$ cat src/rtl/fwd_hazard_unit_pkg.sv
// Shared types and encodings for the forwarding/hazard unit: select codes,
// standard Tnew/Tuse values and the shadow-pipeline stage entry.
package fwd_hazard_unit_pkg;

    localparam logic [1:0] FWD_RF = 2'd0;
    localparam logic [1:0] FWD_W  = 2'd1;
    localparam logic [1:0] FWD_M  = 2'd2;
    localparam logic [1:0] FWD_E  = 2'd3;

    localparam int unsigned TNEW_ALU  = 1;
    localparam int unsigned TNEW_LOAD = 2;
    localparam int unsigned TNEW_LINK = 0;

    localparam int unsigned TUSE_BRANCH     = 0;
    localparam int unsigned TUSE_ALU        = 1;
    localparam int unsigned TUSE_STORE_DATA = 2;

    // Entry fields are sized for the widest supported AW/TW; narrower values zero-extend.
    localparam int unsigned ENTRY_AW = 8;
    localparam int unsigned ENTRY_TW = 4;

    typedef struct packed {
        logic                valid;
        logic [ENTRY_AW-1:0] dst;
        logic [ENTRY_TW-1:0] tnew;
    } stageEntry_t;

    // One stage of ageing: the result gets one cycle closer, never below zero.
    function automatic stageEntry_t ageEntry(input stageEntry_t s);
        stageEntry_t r;
        r = s;
        if (s.tnew != '0) r.tnew = s.tnew - ENTRY_TW'(1);
        return r;
    endfunction

endpackage

$ cat src/rtl/fwd_hazard_unit_if.sv
// D-stage request, pipeline result buses and forwarding/stall results of the hazard unit.
interface fwd_hazard_unit_if #(
    parameter int unsigned DW   = 32,
    parameter int unsigned AW   = 5,
    parameter int unsigned NSRC = 2,
    parameter int unsigned TW   = 2
);
    logic               d_valid;
    logic [AW-1:0]      d_dst;
    logic [TW-1:0]      d_tnew;
    logic [NSRC*AW-1:0] d_src;
    logic [NSRC*TW-1:0] d_tuse;
    logic [NSRC*DW-1:0] rf_data;
    logic [DW-1:0]      e_data;
    logic [DW-1:0]      m_data;
    logic [DW-1:0]      w_data;
    logic               stat_clr;
    logic               stall;
    logic [NSRC*DW-1:0] fwd_data;
    logic [NSRC*2-1:0]  fwd_sel;
    logic [NSRC-1:0]    fwd_pend;
    logic [31:0]        stall_cnt;

    modport master (
        output d_valid, d_dst, d_tnew, d_src, d_tuse, rf_data,
               e_data, m_data, w_data, stat_clr,
        input  stall, fwd_data, fwd_sel, fwd_pend, stall_cnt
    );

    modport slave (
        input  d_valid, d_dst, d_tnew, d_src, d_tuse, rf_data,
               e_data, m_data, w_data, stat_clr,
        output stall, fwd_data, fwd_sel, fwd_pend, stall_cnt
    );
endinterface

$ cat src/rtl/fwd_hazard_unit_src_sel.sv
// Per-operand hazard logic: youngest-match search over E/M/W, stall request,
// forwarding select and pending flag.
module fwd_src_sel
    import fwd_hazard_unit_pkg::*;
#(
    parameter int unsigned DW = 32,
    parameter int unsigned AW = 5,
    parameter int unsigned TW = 2
) (
    input  logic [AW-1:0] src,
    input  logic [TW-1:0] tuse,
    input  logic [DW-1:0] rfData,
    input  logic [DW-1:0] eData,
    input  logic [DW-1:0] mData,
    input  logic [DW-1:0] wData,
    input  stageEntry_t   eStage,
    input  stageEntry_t   mStage,
    input  stageEntry_t   wStage,
    output logic          stallReq_c,
    output logic [DW-1:0] data_c,
    output logic [1:0]    sel_c,
    output logic          pend_c
);

    logic                srcLive;
    logic                hitE;
    logic                hitM;
    logic                hitW;
    logic                hit;
    logic [ENTRY_TW-1:0] hitTnew;
    logic [1:0]          hitSel;
    logic [DW-1:0]       hitData;

    assign srcLive = (src != '0);
    assign hitE    = srcLive && eStage.valid && (eStage.dst == ENTRY_AW'(src));
    assign hitM    = srcLive && mStage.valid && (mStage.dst == ENTRY_AW'(src));
    assign hitW    = srcLive && wStage.valid && (wStage.dst == ENTRY_AW'(src));

    // Only the youngest producer counts, so an older ready copy never masks a newer pending one.
    always_comb begin
        hit     = 1'b0;
        hitTnew = '0;
        hitSel  = FWD_RF;
        hitData = rfData;
        if (hitE) begin
            hit = 1'b1; hitTnew = eStage.tnew; hitSel = FWD_E; hitData = eData;
        end else if (hitM) begin
            hit = 1'b1; hitTnew = mStage.tnew; hitSel = FWD_M; hitData = mData;
        end else if (hitW) begin
            hit = 1'b1; hitTnew = wStage.tnew; hitSel = FWD_W; hitData = wData;
        end
    end

    always_comb begin
        stallReq_c = 1'b0;
        pend_c     = 1'b0;
        sel_c      = FWD_RF;
        data_c     = rfData;
        if (hit) begin
            if (hitTnew == '0) begin
                sel_c  = hitSel;
                data_c = hitData;
            end else begin
                pend_c     = 1'b1;
                stallReq_c = (hitTnew > ENTRY_TW'(tuse));
            end
        end
    end

endmodule

$ cat src/rtl/fwd_hazard_unit.sv
// Forwarding and stall control beside the D/E registers: shadows dst/Tnew of the
// in-flight E/M/W instructions and resolves every D-stage operand against them.
module fwd_hazard_unit
    import fwd_hazard_unit_pkg::*;
#(
    parameter int unsigned DW   = 32,
    parameter int unsigned AW   = 5,
    parameter int unsigned NSRC = 2,
    parameter int unsigned TW   = 2
) (
    input logic               clk,
    input logic               rst_n,
    fwd_hazard_unit_if.slave  bus
);

    stageEntry_t        eStage;
    stageEntry_t        mStage;
    stageEntry_t        wStage;
    stageEntry_t        dEntry;
    logic [NSRC-1:0]    stallReq;
    logic               stallNow;
    logic [NSRC*DW-1:0] fwdData;
    logic [NSRC*2-1:0]  fwdSel;
    logic [NSRC-1:0]    fwdPend;
    logic [31:0]        stallCnt;

    for (genvar i = 0; i < NSRC; i++) begin : g_src
        fwd_src_sel #(.DW(DW), .AW(AW), .TW(TW)) u_sel (
            .src        (bus.d_src[i*AW +: AW]),
            .tuse       (bus.d_tuse[i*TW +: TW]),
            .rfData     (bus.rf_data[i*DW +: DW]),
            .eData      (bus.e_data),
            .mData      (bus.m_data),
            .wData      (bus.w_data),
            .eStage     (eStage),
            .mStage     (mStage),
            .wStage     (wStage),
            .stallReq_c (stallReq[i]),
            .data_c     (fwdData[i*DW +: DW]),
            .sel_c      (fwdSel[i*2 +: 2]),
            .pend_c     (fwdPend[i])
        );
    end

    assign stallNow = bus.d_valid && (|stallReq);

    // A write to $0 is dropped on entry so it can never be matched.
    always_comb begin
        dEntry       = '0;
        dEntry.valid = bus.d_valid && (bus.d_dst != '0);
        dEntry.dst   = ENTRY_AW'(bus.d_dst);
        dEntry.tnew  = ENTRY_TW'(bus.d_tnew);
    end

    always_ff @(posedge clk or negedge rst_n) begin
        if (!rst_n) begin
            eStage <= '0;
            mStage <= '0;
            wStage <= '0;
        end else begin
            wStage <= ageEntry(mStage);
            mStage <= ageEntry(eStage);
            eStage <= stallNow ? stageEntry_t'('0) : dEntry;
        end
    end

    // Saturating stall-cycle counter; clear wins over increment.
    always_ff @(posedge clk or negedge rst_n) begin
        if (!rst_n) begin
            stallCnt <= '0;
        end else if (bus.stat_clr) begin
            stallCnt <= '0;
        end else if (stallNow && (stallCnt != 32'hFFFF_FFFF)) begin
            stallCnt <= stallCnt + 32'd1;
        end
    end

    assign bus.stall     = stallNow;
    assign bus.fwd_data  = fwdData;
    assign bus.fwd_sel   = fwdSel;
    assign bus.fwd_pend  = fwdPend;
    assign bus.stall_cnt = stallCnt;

endmodule

$ cat src/flat_wrapper.sv
// flat-port wrapper written by rule: the top's interface ports become plain ports
module fwd_hazard_unit_flat import fwd_hazard_unit_pkg::*;
#(
    parameter int unsigned DW   = 32,
    parameter int unsigned AW   = 5,
    parameter int unsigned NSRC = 2,
    parameter int unsigned TW   = 2
)
  (clk, rst_n, bus_d_valid, bus_d_dst, bus_d_tnew, bus_d_src, bus_d_tuse, bus_rf_data, bus_e_data, bus_m_data, bus_w_data, bus_stat_clr, bus_stall, bus_fwd_data, bus_fwd_sel, bus_fwd_pend, bus_stall_cnt);
  fwd_hazard_unit_if #(.DW(DW), .AW(AW), .NSRC(NSRC), .TW(TW)) bus_i ();
  input logic clk;
  input logic rst_n;
  input wire logic [$bits(bus_i.d_valid)-1:0] bus_d_valid;
  input wire logic [$bits(bus_i.d_dst)-1:0] bus_d_dst;
  input wire logic [$bits(bus_i.d_tnew)-1:0] bus_d_tnew;
  input wire logic [$bits(bus_i.d_src)-1:0] bus_d_src;
  input wire logic [$bits(bus_i.d_tuse)-1:0] bus_d_tuse;
  input wire logic [$bits(bus_i.rf_data)-1:0] bus_rf_data;
  input wire logic [$bits(bus_i.e_data)-1:0] bus_e_data;
  input wire logic [$bits(bus_i.m_data)-1:0] bus_m_data;
  input wire logic [$bits(bus_i.w_data)-1:0] bus_w_data;
  input wire logic [$bits(bus_i.stat_clr)-1:0] bus_stat_clr;
  output wire logic [$bits(bus_i.stall)-1:0] bus_stall;
  output wire logic [$bits(bus_i.fwd_data)-1:0] bus_fwd_data;
  output wire logic [$bits(bus_i.fwd_sel)-1:0] bus_fwd_sel;
  output wire logic [$bits(bus_i.fwd_pend)-1:0] bus_fwd_pend;
  output wire logic [$bits(bus_i.stall_cnt)-1:0] bus_stall_cnt;
  assign bus_i.d_valid = bus_d_valid;
  assign bus_i.d_dst = bus_d_dst;
  assign bus_i.d_tnew = bus_d_tnew;
  assign bus_i.d_src = bus_d_src;
  assign bus_i.d_tuse = bus_d_tuse;
  assign bus_i.rf_data = bus_rf_data;
  assign bus_i.e_data = bus_e_data;
  assign bus_i.m_data = bus_m_data;
  assign bus_i.w_data = bus_w_data;
  assign bus_i.stat_clr = bus_stat_clr;
  assign bus_stall = bus_i.stall;
  assign bus_fwd_data = bus_i.fwd_data;
  assign bus_fwd_sel = bus_i.fwd_sel;
  assign bus_fwd_pend = bus_i.fwd_pend;
  assign bus_stall_cnt = bus_i.stall_cnt;
  fwd_hazard_unit #(.DW(DW), .AW(AW), .NSRC(NSRC), .TW(TW)) u_core (.clk(clk), .rst_n(rst_n), .bus(bus_i));
endmodule
$ cat config.mk
export PLATFORM = asap7
export DESIGN_NAME = fwd_hazard_unit_flat
export DESIGN_NICKNAME = d
export VERILOG_FILES = /design/src/rtl/fwd_hazard_unit_pkg.sv /design/src/rtl/fwd_hazard_unit_if.sv /design/src/rtl/fwd_hazard_unit_src_sel.sv /design/src/rtl/fwd_hazard_unit.sv /design/src/flat_wrapper.sv
export SDC_FILE = /design/constraint.sdc
export NUM_CORES = 1
export LEC_CHECK = 0
export BUFFER_PORTS_ARGS = -buffer_cell BUFx2_ASAP7_75t_R
export CORE_MARGIN = 0.75
export CORE_UTILIZATION = 49
export CORNER = TC
export DETAILED_ROUTE_END_ITERATION = 8
export PLACE_DENSITY = 0.83
export SLEW_MARGIN = 20
export SYNTH_ARGS = -nofsm -noshare
export SYNTH_HDL_FRONTEND = slang
export SYNTH_SLANG_ARGS = --single-unit
$ cat constraint.sdc
# times in ps, capacitances in fF
create_clock -name clk -period 600 [get_ports clk]
set_input_delay 90 -clock clk [delete_from_list [all_inputs] [get_ports clk]]
set_output_delay 90 -clock clk [all_outputs]
set_load 1 [all_outputs]
==> impl_metrics.tcl, run 1 <==
set metrics [dict create \
    status "finished clean" \
    m4_length_um 367 \
    hp-class "in -> reg" \
    start_kind "register" \
    hold_depth 2 \
    synthToLayoutAreaGrowth_pct 31.8 \
    drive_gt1_share_pct 48.1 \
    cts_hold_buf 0 \
    setup_viol 0 \
    yosys.area_share.adder_pct 0 \
    diodes 0 \
    synthXorXnorAreaFrac_pct 4.98 \
    ys_types 35 \
    first_iter_violations 321 \
    htree_levels 2 \
    max_freq_ghz 1.75 \
    grt_max_degree 57 \
    route.detailed.drc 0 \
    rows 46 \
    r2r_slack_ps 92 \
    fin_skew_ps 5.60 \
    clkTransAtPathRegs_ps 30 \
    cp_data_arrival_time_ps 483 \
    synth_area_leaders "DFFASRHQNx1 27%, AO221x1 12%, AO21x1 11%" \
    maxSlewHeadroom_pct 42.3 \
    clk-insertion-delay-late_ps 62 \
    initial_core_util_pct 49.7 \
    synth_comb_area_leader "compound AO/OA/AOI/OAI gates" \
    wire_per_inst_um 2.38 \
    grt_usage_pct 14.0 \
    r2r-end "u_core.bus.stall_cnt[3]" \
    clock_tree.root_cell "BUFx4" \
    hp-start "bus_d_tnew[0]" \
    cts_tree "done" \
    syn_inst 622 \
    fp.dieW_um 14.1 \
    worstSetupPathType "reg -> out" \
    place_hpwl_um 1860 \
    ys_seq_elements 56 \
    die_h_um 14.1 \
    critPathCaptureType "output pin" \
    period_minus_slack_ps 573 \
    maxCapViolations 0 \
    power_density_mw_per_mm2 2350 \
    r2r_start "u_core.bus.stall_cnt[8]" \
    stdcell_count 1028 \
    slew_viol_final 0 \
    cp.required_ps 510 \
    dp.cells 1015 \
    fin_nets 1120 \
    min_delay_worst_endpoint "u_core.eStage[0]" \
    seq_area_frac_synth_pct 27.4 \
    num_io_pins 288 \
    worst_pin_slew_ps 185 \
    finalCritPeriodShare_pct 95.5 \
    vias 8167 \
    grt_pass1_wl_um 3580 \
    cts_buffers 5 \
    first_global_vias 7219 \
    wirelength_m2_um 760 \
    die-area_um2 198 \
    numClockSinks 56 \
    drtAntennaViolNets 0 \
    synth_most_common_cell "AO21x1" \
    coreArea_um2 156 \
    yosysWarnings 1 \
    yosys.area.top_type "DFFASRHQNx1" \
    synth_common_cells "94 x AO21x1, 69 x OA211x2, 64 x AO221x1, 64 x INVx1, 56 x DFFASRHQNx1" \
    ff2ff_path_depth 9 \
    dr.pass1.iters 4 \
    crit_fanout 34 \
    synth-simple-area-share_pct 20.7 \
    portBuffers 287 \
    p_leak_nw 85.0 \
    gp_congestion 0.619 \
    synthFlopType "DFFASRHQNx1" \
    yosys.area.top_type_share_pct 27.4 \
    routed_wl_um 2440 \
    tns_ps 0 \
    synth_compound_area_share_pct 38.1 \
    route.m3.wl_um 1160 \
    rsz0062_at_grt "no" \
    cts.path.max_buffers 2 \
    syn_avg_cell_area_um2 0.124 \
    syn_area_um2 77.4 \
    vias_per_cell 7.94 \
    ys_async_sr_fraction_pct 100 \
    hold_viol 0 \
    gr-total-overflow 0 \
    ir_worst_vdd_mv 1.11 \
]
## sequential cells by signal (all words and copies together) (netlist names)
register / cells
u_core.eStage: 8
u_core.mStage: 8
u_core.bus.stall_cnt: 32
u_core.wStage: 8
## power by group
| part | internal [W] | switching [W] | leakage, nW |
|---|---|---|---|
| logic | 0.0000561 | 0.0000452 | 75.1 |
| clock network | 0.0000245 | 0.0000376 | 1.19 |
| registers | 0.0000726 | 0.00000325 | 8.69 |
| total | 0.000153 | 0.0000860 | 85.0 |
## metrics by stage
stage          hold slack, ps  setup slack [ps]  cell area, µm²  util [%]  total power, W
6_report                 44.1              27.3             102      65.5        0.000239
5_1_grt                  41.0              14.5             102      65.5        0.000247
4_1_cts                  42.9              15.2             101      65.2        0.000237
3_5_place_dp             53.4              29.6             101      64.6        0.000178
3_3_place_gp             53.2              36.0             101      64.6        0.000177
2_1_floorplan            49.9              86.8            79.8         -        0.000133
## worst max-delay path, stage by stage, from the launching register on
cell,delay [ps]
DFFASRHQNx1,75
BUFx3,27
XOR2x2,32
AND5x1,47
AND2x2,38
BUFx3,51
OR3x1,31
NAND2x1,9
BUFx3,38
AO21x1,37
BUFx2,21
## kinds of logic after synthesis
group / count (synthesis)
AO/OA/AOI/OAI: 257
flip-flops: 56
AND/OR/NAND/NOR: 166
buffers and inverters: 118
other: 1
XOR/XNOR: 24
## routing by layer
| metal | share of wire, % | GRT usage, % | up-vias |
|---|---|---|---|
| M3 | 48 | 28.5 | 812 |
| M7 | 0 | 0 | - |
| M4 | 15 | 3.41 | 167 |
| M5 | 6.2 | 5.25 | 0 |
| M1 | - | - | 2949 |
| M6 | 0 | 0 | 0 |
| M2 | 31 | 31.0 | 4239 |
## cells in the final DEF, fill, tap and decap left out, drive strengths merged
master     instances
AND2              21
AND3              30
AND4              26
AND5              11
AO21              94
AO211              1
AO22               1
AO221             64
AO31               1
AO32               2
AOI21             10
AOI211             1
AOI22              2
BUF              310
DFFASRHQN         56
INV               66
NAND2             25
NAND3              5
NOR2              13
OA21               9
OA211             69
OA22               1
OAI21              1
OAI22              2
OR2                9
OR3               14
OR4                6
OR5                6
TIEHI             56
XOR2              24
## layout make-up
type	count	area [µm²]
Tap cell	92	2.68
Inverter	64	2.80
Multi-Input combinational cell	448	49.4
Timing Repair Buffer	304	22.5
Sequential cell	56	21.2
Clock buffer	6	0.714
Tie cell	56	2.45
Fill cell	849	53.6
Clock inverter	2	0.219
## timing repair
| action | in CTS | in global routing |
|---|---|---|
| endpoints found under the setup margin | 0 | 32 |
| gates resized for setup | 0 | 1 |
| endpoints found under the hold margin | 0 | 0 |
| setup buffers | 0 | 4 |
## worst max path at each step
stage / startpoint / endpoint / slack, ps / cells past startpoint
6_report: u_core.eStage[7] / bus_fwd_data[7] / 27 / 10
5_1_grt: u_core.eStage[4] / bus_fwd_data[43] / 15 / 10
4_1_cts: u_core.eStage[4] / bus_fwd_data[39] / 15 / 10
3_5_place_dp: bus_d_src[9] / bus_fwd_data[39] / 30 / 11
3_3_place_gp: bus_d_src[9] / bus_fwd_data[42] / 36 / 11
2_1_floorplan: bus_d_src[4] / bus_stall / 87 / 11
No activity file was read; power rests on OpenSTA's default activity.
==> inputs of run 2 (changes only) <==
--- a/constraint.sdc
+++ b/constraint.sdc
@@ -4,2 +4,2 @@
 set_output_delay 90 -clock clk [all_outputs]
-set_load 1 [all_outputs]
+set_load 2 [all_outputs]
==> impl_metrics.tcl, run 2 (synthesized netlist as in run 1, its figures left out) <==
set metrics [dict create \
    status "finished clean" \
    fin_nets 1115 \
    die_h_um 14.1 \
    min_delay_worst_endpoint "u_core.eStage[0]" \
    max_freq_ghz 1.70 \
    start_kind "register" \
    drtAntennaViolNets 0 \
    clkTransAtPathRegs_ps 30 \
    final_area_um2 102 \
    worstSetupPathType "reg -> out" \
    ff2ff_path_depth 9 \
    setup_viol 0 \
    clock_tree.root_cell "BUFx4" \
    place_area_um2 100 \
    portBuffers 287 \
    period_minus_slack_ps 589 \
    cts_buffers 5 \
    fin_skew_ps 4.55 \
    first_global_vias 7156 \
    p_leak_nw 84.5 \
    cts.path.max_buffers 2 \
    cp.required_ps 510 \
    rsz0062_at_grt "no" \
    drive_gt1_share_pct 47.8 \
    hold_viol 0 \
    hp-class "in -> reg" \
    rows 46 \
    ir_worst_vdd_mv 1.44 \
    critPathCaptureType "output pin" \
    die-area_um2 198 \
    slew_viol_final 0 \
    tns_ps 0 \
    largest_register_ffs 32 \
    place_hpwl_um 1850 \
    wire_per_inst_um 2.30 \
    power_density_mw_per_mm2 2410 \
    initial_core_util_pct 49.7 \
    clk-insertion-delay-late_ps 60 \
    cp_data_arrival_time_ps 499 \
    r2r_slack_ps 95 \
    maxUsedRoutingLayer "M5" \
    wirelength_m2_um 694 \
    final_cell_mix "287 x BUFx2, 94 x AO21x1, 69 x OA211x2, 64 x INVx1, 64 x AO221x1" \
    route.m3.wl_um 1130 \
    cts_tree "done" \
    r2r_start "u_core.bus.stall_cnt[8]" \
    finalCritPeriodShare_pct 98.1 \
    diodes 0 \
    grt_max_degree 57 \
    coreArea_um2 156 \
    routed_wl_um 2360 \
    grt_pass1_wl_um 3530 \
    gr-total-overflow 0 \
    r2r-end "u_core.bus.stall_cnt[3]" \
    route.detailed.drc 0 \
    vias 8058 \
    hold_depth 2 \
    htree_levels 2 \
    synthToLayoutAreaGrowth_pct 31.3 \
    m4_length_um 395 \
    cts_hold_buf 0 \
    dr.pass1.iters 4 \
    maxSlewHeadroom_pct 42.7 \
    numClockSinks 56 \
    first_iter_violations 286 \
    maxCapViolations 0 \
    vias_per_cell 7.88 \
    crit_fanout 33 \
    num_io_pins 288 \
    fp.dieW_um 14.1 \
    gp_congestion 0.621 \
    grt_usage_pct 13.7 \
    hp-start "bus_d_tnew[0]" \
    worst_pin_slew_ps 183 \
    final_common_cell "BUFx2" \
]
run 2: routing by layer:
metal  vias up  track usage (%)
M4         162             3.94
M6           0                0
M5           0             4.78
M7           -                0
M2        4089             29.6
M3         870             28.5
M1        2937                -
run 2: layout make-up:
| cell class | count | area, µm² |
|---|---|---|
| tie | 56 | 2.45 |
| clock buffer | 7 | 0.889 |
| tap | 92 | 2.68 |
| fill | 913 | 54.0 |
| timing repair buffer | 300 | 22.1 |
| multi-input combinational | 447 | 49.3 |
| inverter | 64 | 2.80 |
| sequential | 56 | 21.2 |
| clock inverter | 1 | 0.117 |
run 2: worst max path at each step:
stage | endpoint | start | cells after the start | slack, ps
global route | bus_fwd_data[39] | u_core.eStage[4] | 10 | 0.3
finish | bus_fwd_data[38] | u_core.eStage[4] | 10 | 11
CTS | bus_fwd_data[39] | u_core.eStage[5] | 10 | 17
floorplan | bus_stall | bus_d_src[4] | 11 | 81
detailed placement | bus_fwd_data[39] | bus_d_src[9] | 11 | 29
global placement | bus_fwd_data[38] | bus_d_src[9] | 11 | 34
run 2: critical path: stages (launching register included):
cell,delay [ps]
DFFASRHQNx1,77
XOR2x2,42
AND4x1,40
NAND3x1,21
OA211x2,48
AO21x1,23
OA21x2,45
NAND2x1,28
BUFx4,50
AO21x1,29
BUFx2,21
run 2: what timing repair did:
action	in CTS	in global routing
endpoints found under the setup margin	0	10
setup buffers	0	1
resized for setup	0	1
run 2: report_power, final:
part | leakage (nW) | switching, W | internal [W] | total, W
Combinational | 74.5 | 0.0000494 | 0.0000557 | 0.000105
Sequential | 8.69 | 0.00000317 | 0.0000726 | 0.0000758
Clock | 1.30 | 0.0000349 | 0.0000290 | 0.0000639
run 2: metrics by stage:
step           total power (W)  setup slack [ps]  utilization (%)  cells  hold slack (ps)
4_1_cts               0.000245              17.3             65.2   1022             44.2
3_5_place_dp          0.000183              29.2             64.6   1014             54.8
2_1_floorplan         0.000139              81.1                -    677             49.9
3_3_place_gp          0.000182              33.9             64.6   1014             53.6
5_1_grt               0.000252             0.324             65.3   1023             41.9
6_report              0.000245              11.4             65.3   1023             45.1
==> inputs of run 3 (changes only) <==
Settings changed: ABC_AREA set to 1, CORE_UTILIZATION 49 to 50, PLACE_DENSITY 0.83 to 0.8.
Clock period 600 ps to 720 ps, I/O delays scaled along.
==> impl_metrics.tcl, run 3 <==
set metrics [dict create \
    status "finished clean" \
    ys_seq_elements 56 \
    synthToLayoutAreaGrowth_pct 22.8 \
    crit_family "simple AND/OR/NAND/NOR gates" \
    gr-total-overflow 0 \
    ir_worst_vdd_mv 1.11 \
    fin_skew_ps 5.15 \
    p_leak_nw 111 \
    final_common_cell "BUFx2" \
    rsz0062_at_grt "no" \
    largest_register_ffs 32 \
    wire_per_inst_um 2.14 \
    ys_types 35 \
    cp_data_arrival_time_ps 515 \
    grt_usage_pct 13.0 \
    cts_tree "done" \
    gp_congestion 0.580 \
    fp.dieW_um 15.9 \
    rows 53 \
    cp.required_ps 612 \
    synth_compound_area_share_pct 26.0 \
    syn_area_um2 104 \
    htree_levels 2 \
    final_cell_mix "287 x BUFx2, 125 x NAND2x1, 103 x AO21x1, 82 x AND3x1, 72 x INVx1" \
    num_io_pins 288 \
    synth-simple-area-share_pct 38.2 \
    yosysWarnings 1 \
    die-area_um2 253 \
    portBuffers 287 \
    worst_pin_slew_ps 186 \
    first_global_vias 8518 \
    clk-insertion-delay-late_ps 62 \
    grt_pass1_wl_um 4240 \
    routed_wl_um 2830 \
    start_kind "register" \
    maxCapViolations 0 \
    drive_gt1_share_pct 39.7 \
    stdcell_count 1322 \
    yosys.area.top_type_share_pct 20.4 \
    hold_viol 0 \
    vias 9504 \
    synth_comb_area_leader "simple AND/OR/NAND/NOR gates" \
    cpPeakStageDelay_ps 84 \
    ys_async_sr_fraction_pct 100 \
    syn_avg_cell_area_um2 0.114 \
    worst_path_max_delay_cell "DFFASRHQNx1" \
    syn_inst 914 \
    synthXorXnorAreaFrac_pct 6.33 \
    yosys.area_share.adder_pct 0 \
    synth_common_cells "125 x NAND2x1, 103 x AO21x1, 82 x AND3x1" \
    clock_tree.root_cell "BUFx4" \
    crit_buf_inv 3 \
    grt_max_degree 65 \
    dp.cells 1312 \
    period_minus_slack_ps 623 \
    first_iter_violations 285 \
    place_hpwl_um 2220 \
    dr.pass1.iters 4 \
    slew_viol_final 0 \
    fin_nets 1400 \
    max_freq_ghz 1.60 \
    initial_core_util_pct 50.5 \
    hp-class "in -> async" \
    clkTransAtPathRegs_ps 35 \
    drtAntennaViolNets 0 \
    crit_chain "XNOR2x2, NOR2x1, NAND2x1, NOR2x1, AOI21x1, AOI21x1, NOR2x2, INVx2, NOR2x1, AOI21x1, BUFx3, AO21x1, BUFx2" \
    seq_area_frac_synth_pct 20.4 \
    setup_viol 0 \
    tns_ps 0 \
    yosys.area.top_type "DFFASRHQNx1" \
    cts_resized 0 \
    diodes 0 \
    synthFlopType "DFFASRHQNx1" \
    critPathCaptureType "output pin" \
    route.detailed.drc 0 \
    finalCritPeriodShare_pct 86.5 \
    power_density_mw_per_mm2 1800 \
    cts.path.max_buffers 2 \
    worstSetupPathType "reg -> out" \
    cts_setup_buffers 0 \
    cts_buffers 5 \
    numClockSinks 56 \
    synth_area_leaders "DFFASRHQNx1 20%, NAND2x1 11%, AO21x1 8.7%" \
    vias_per_cell 7.19 \
    coreArea_um2 206 \
    cts_hold_buf 0 \
    die_h_um 15.9 \
    synth_most_common_cell "NAND2x1" \
    maxSlewHeadroom_pct 41.8 \
    crit_fanout 32 \
]
[run 3: power by group]
group | switching, W | internal [W]
Sequential | 0.00000470 | 0.0000623
Combinational | 0.0000610 | 0.0000537
Clock | 0.0000329 | 0.0000152
Total | 0.0000986 | 0.000131
[run 3: cell type report]
type / count / area, µm²
well taps: 106 / 3.09
repair buffers: 304 / 22.8
inverters: 86 / 3.98
flip-flops and latches: 56 / 21.2
tie cells: 56 / 2.45
clock inverters: 3 / 0.277
clock buffers: 5 / 0.510
multi-input cells: 706 / 73.2
fillers: 1182 / 78.0
[run 3: per-stage QoR]
stage	utilization [%]	area (µm²)	hold WS [ps]	worst slack (ps)	total power [W]
6_report	62.1	128	42.0	96.8	0.000230
5_1_grt	62.1	128	41.9	73.7	0.000238
4_1_cts	61.8	127	53.7	97.5	0.000229
3_5_place_dp	61.4	126	55.1	114	0.000183
3_3_place_gp	61.4	126	54.7	122	0.000182
2_1_floorplan	-	106	53.0	197	0.000145
[run 3: cell families (layout without fill, tap and decap cells)]
logic type / after synthesis / in the layout
AND/OR/NAND/NOR: 407 / 407
flip-flops: 56 / 56
XOR/XNOR: 41 / 41
buffers and inverters: 151 / 398
other: 1 / 56
AO/OA/AOI/OAI: 258 / 258
[run 3: routing by layer]
metal / share of wire, % / wire length [µm] / vias up / GRT usage, %
M4: 16 / 449 / 132 / 3.86
M3: 47 / 1320 / 788 / 26.1
M5: 4.9 / 139 / 0 / 4.08
M2: 33 / 923 / 4943 / 29.4
M1: - / - / 3641 / -
M7: 0 / 0 / - / 0
M6: 0 / 0 / 0 / 0
[run 3: worst paths after layout]
path | cells after the start | from | slack [ps] | endpoint
hold reg to reg | 1 | u_core.eStage[0] | 53 | u_core.mStage[1]
max in group asynchronous | 3 | rst_n | 580 | u_core.eStage[7]
setup / recovery | 13 | u_core.eStage[8] | 97 | bus_fwd_data[39]
hold / removal | 1 | rst_n | 42 | u_core.wStage[8]
setup reg to reg | 14 | u_core.bus.stall_cnt[1] | 215 | u_core.bus.stall_cnt[6]
min in group clk | 1 | u_core.eStage[0] | 53 | u_core.mStage[1]
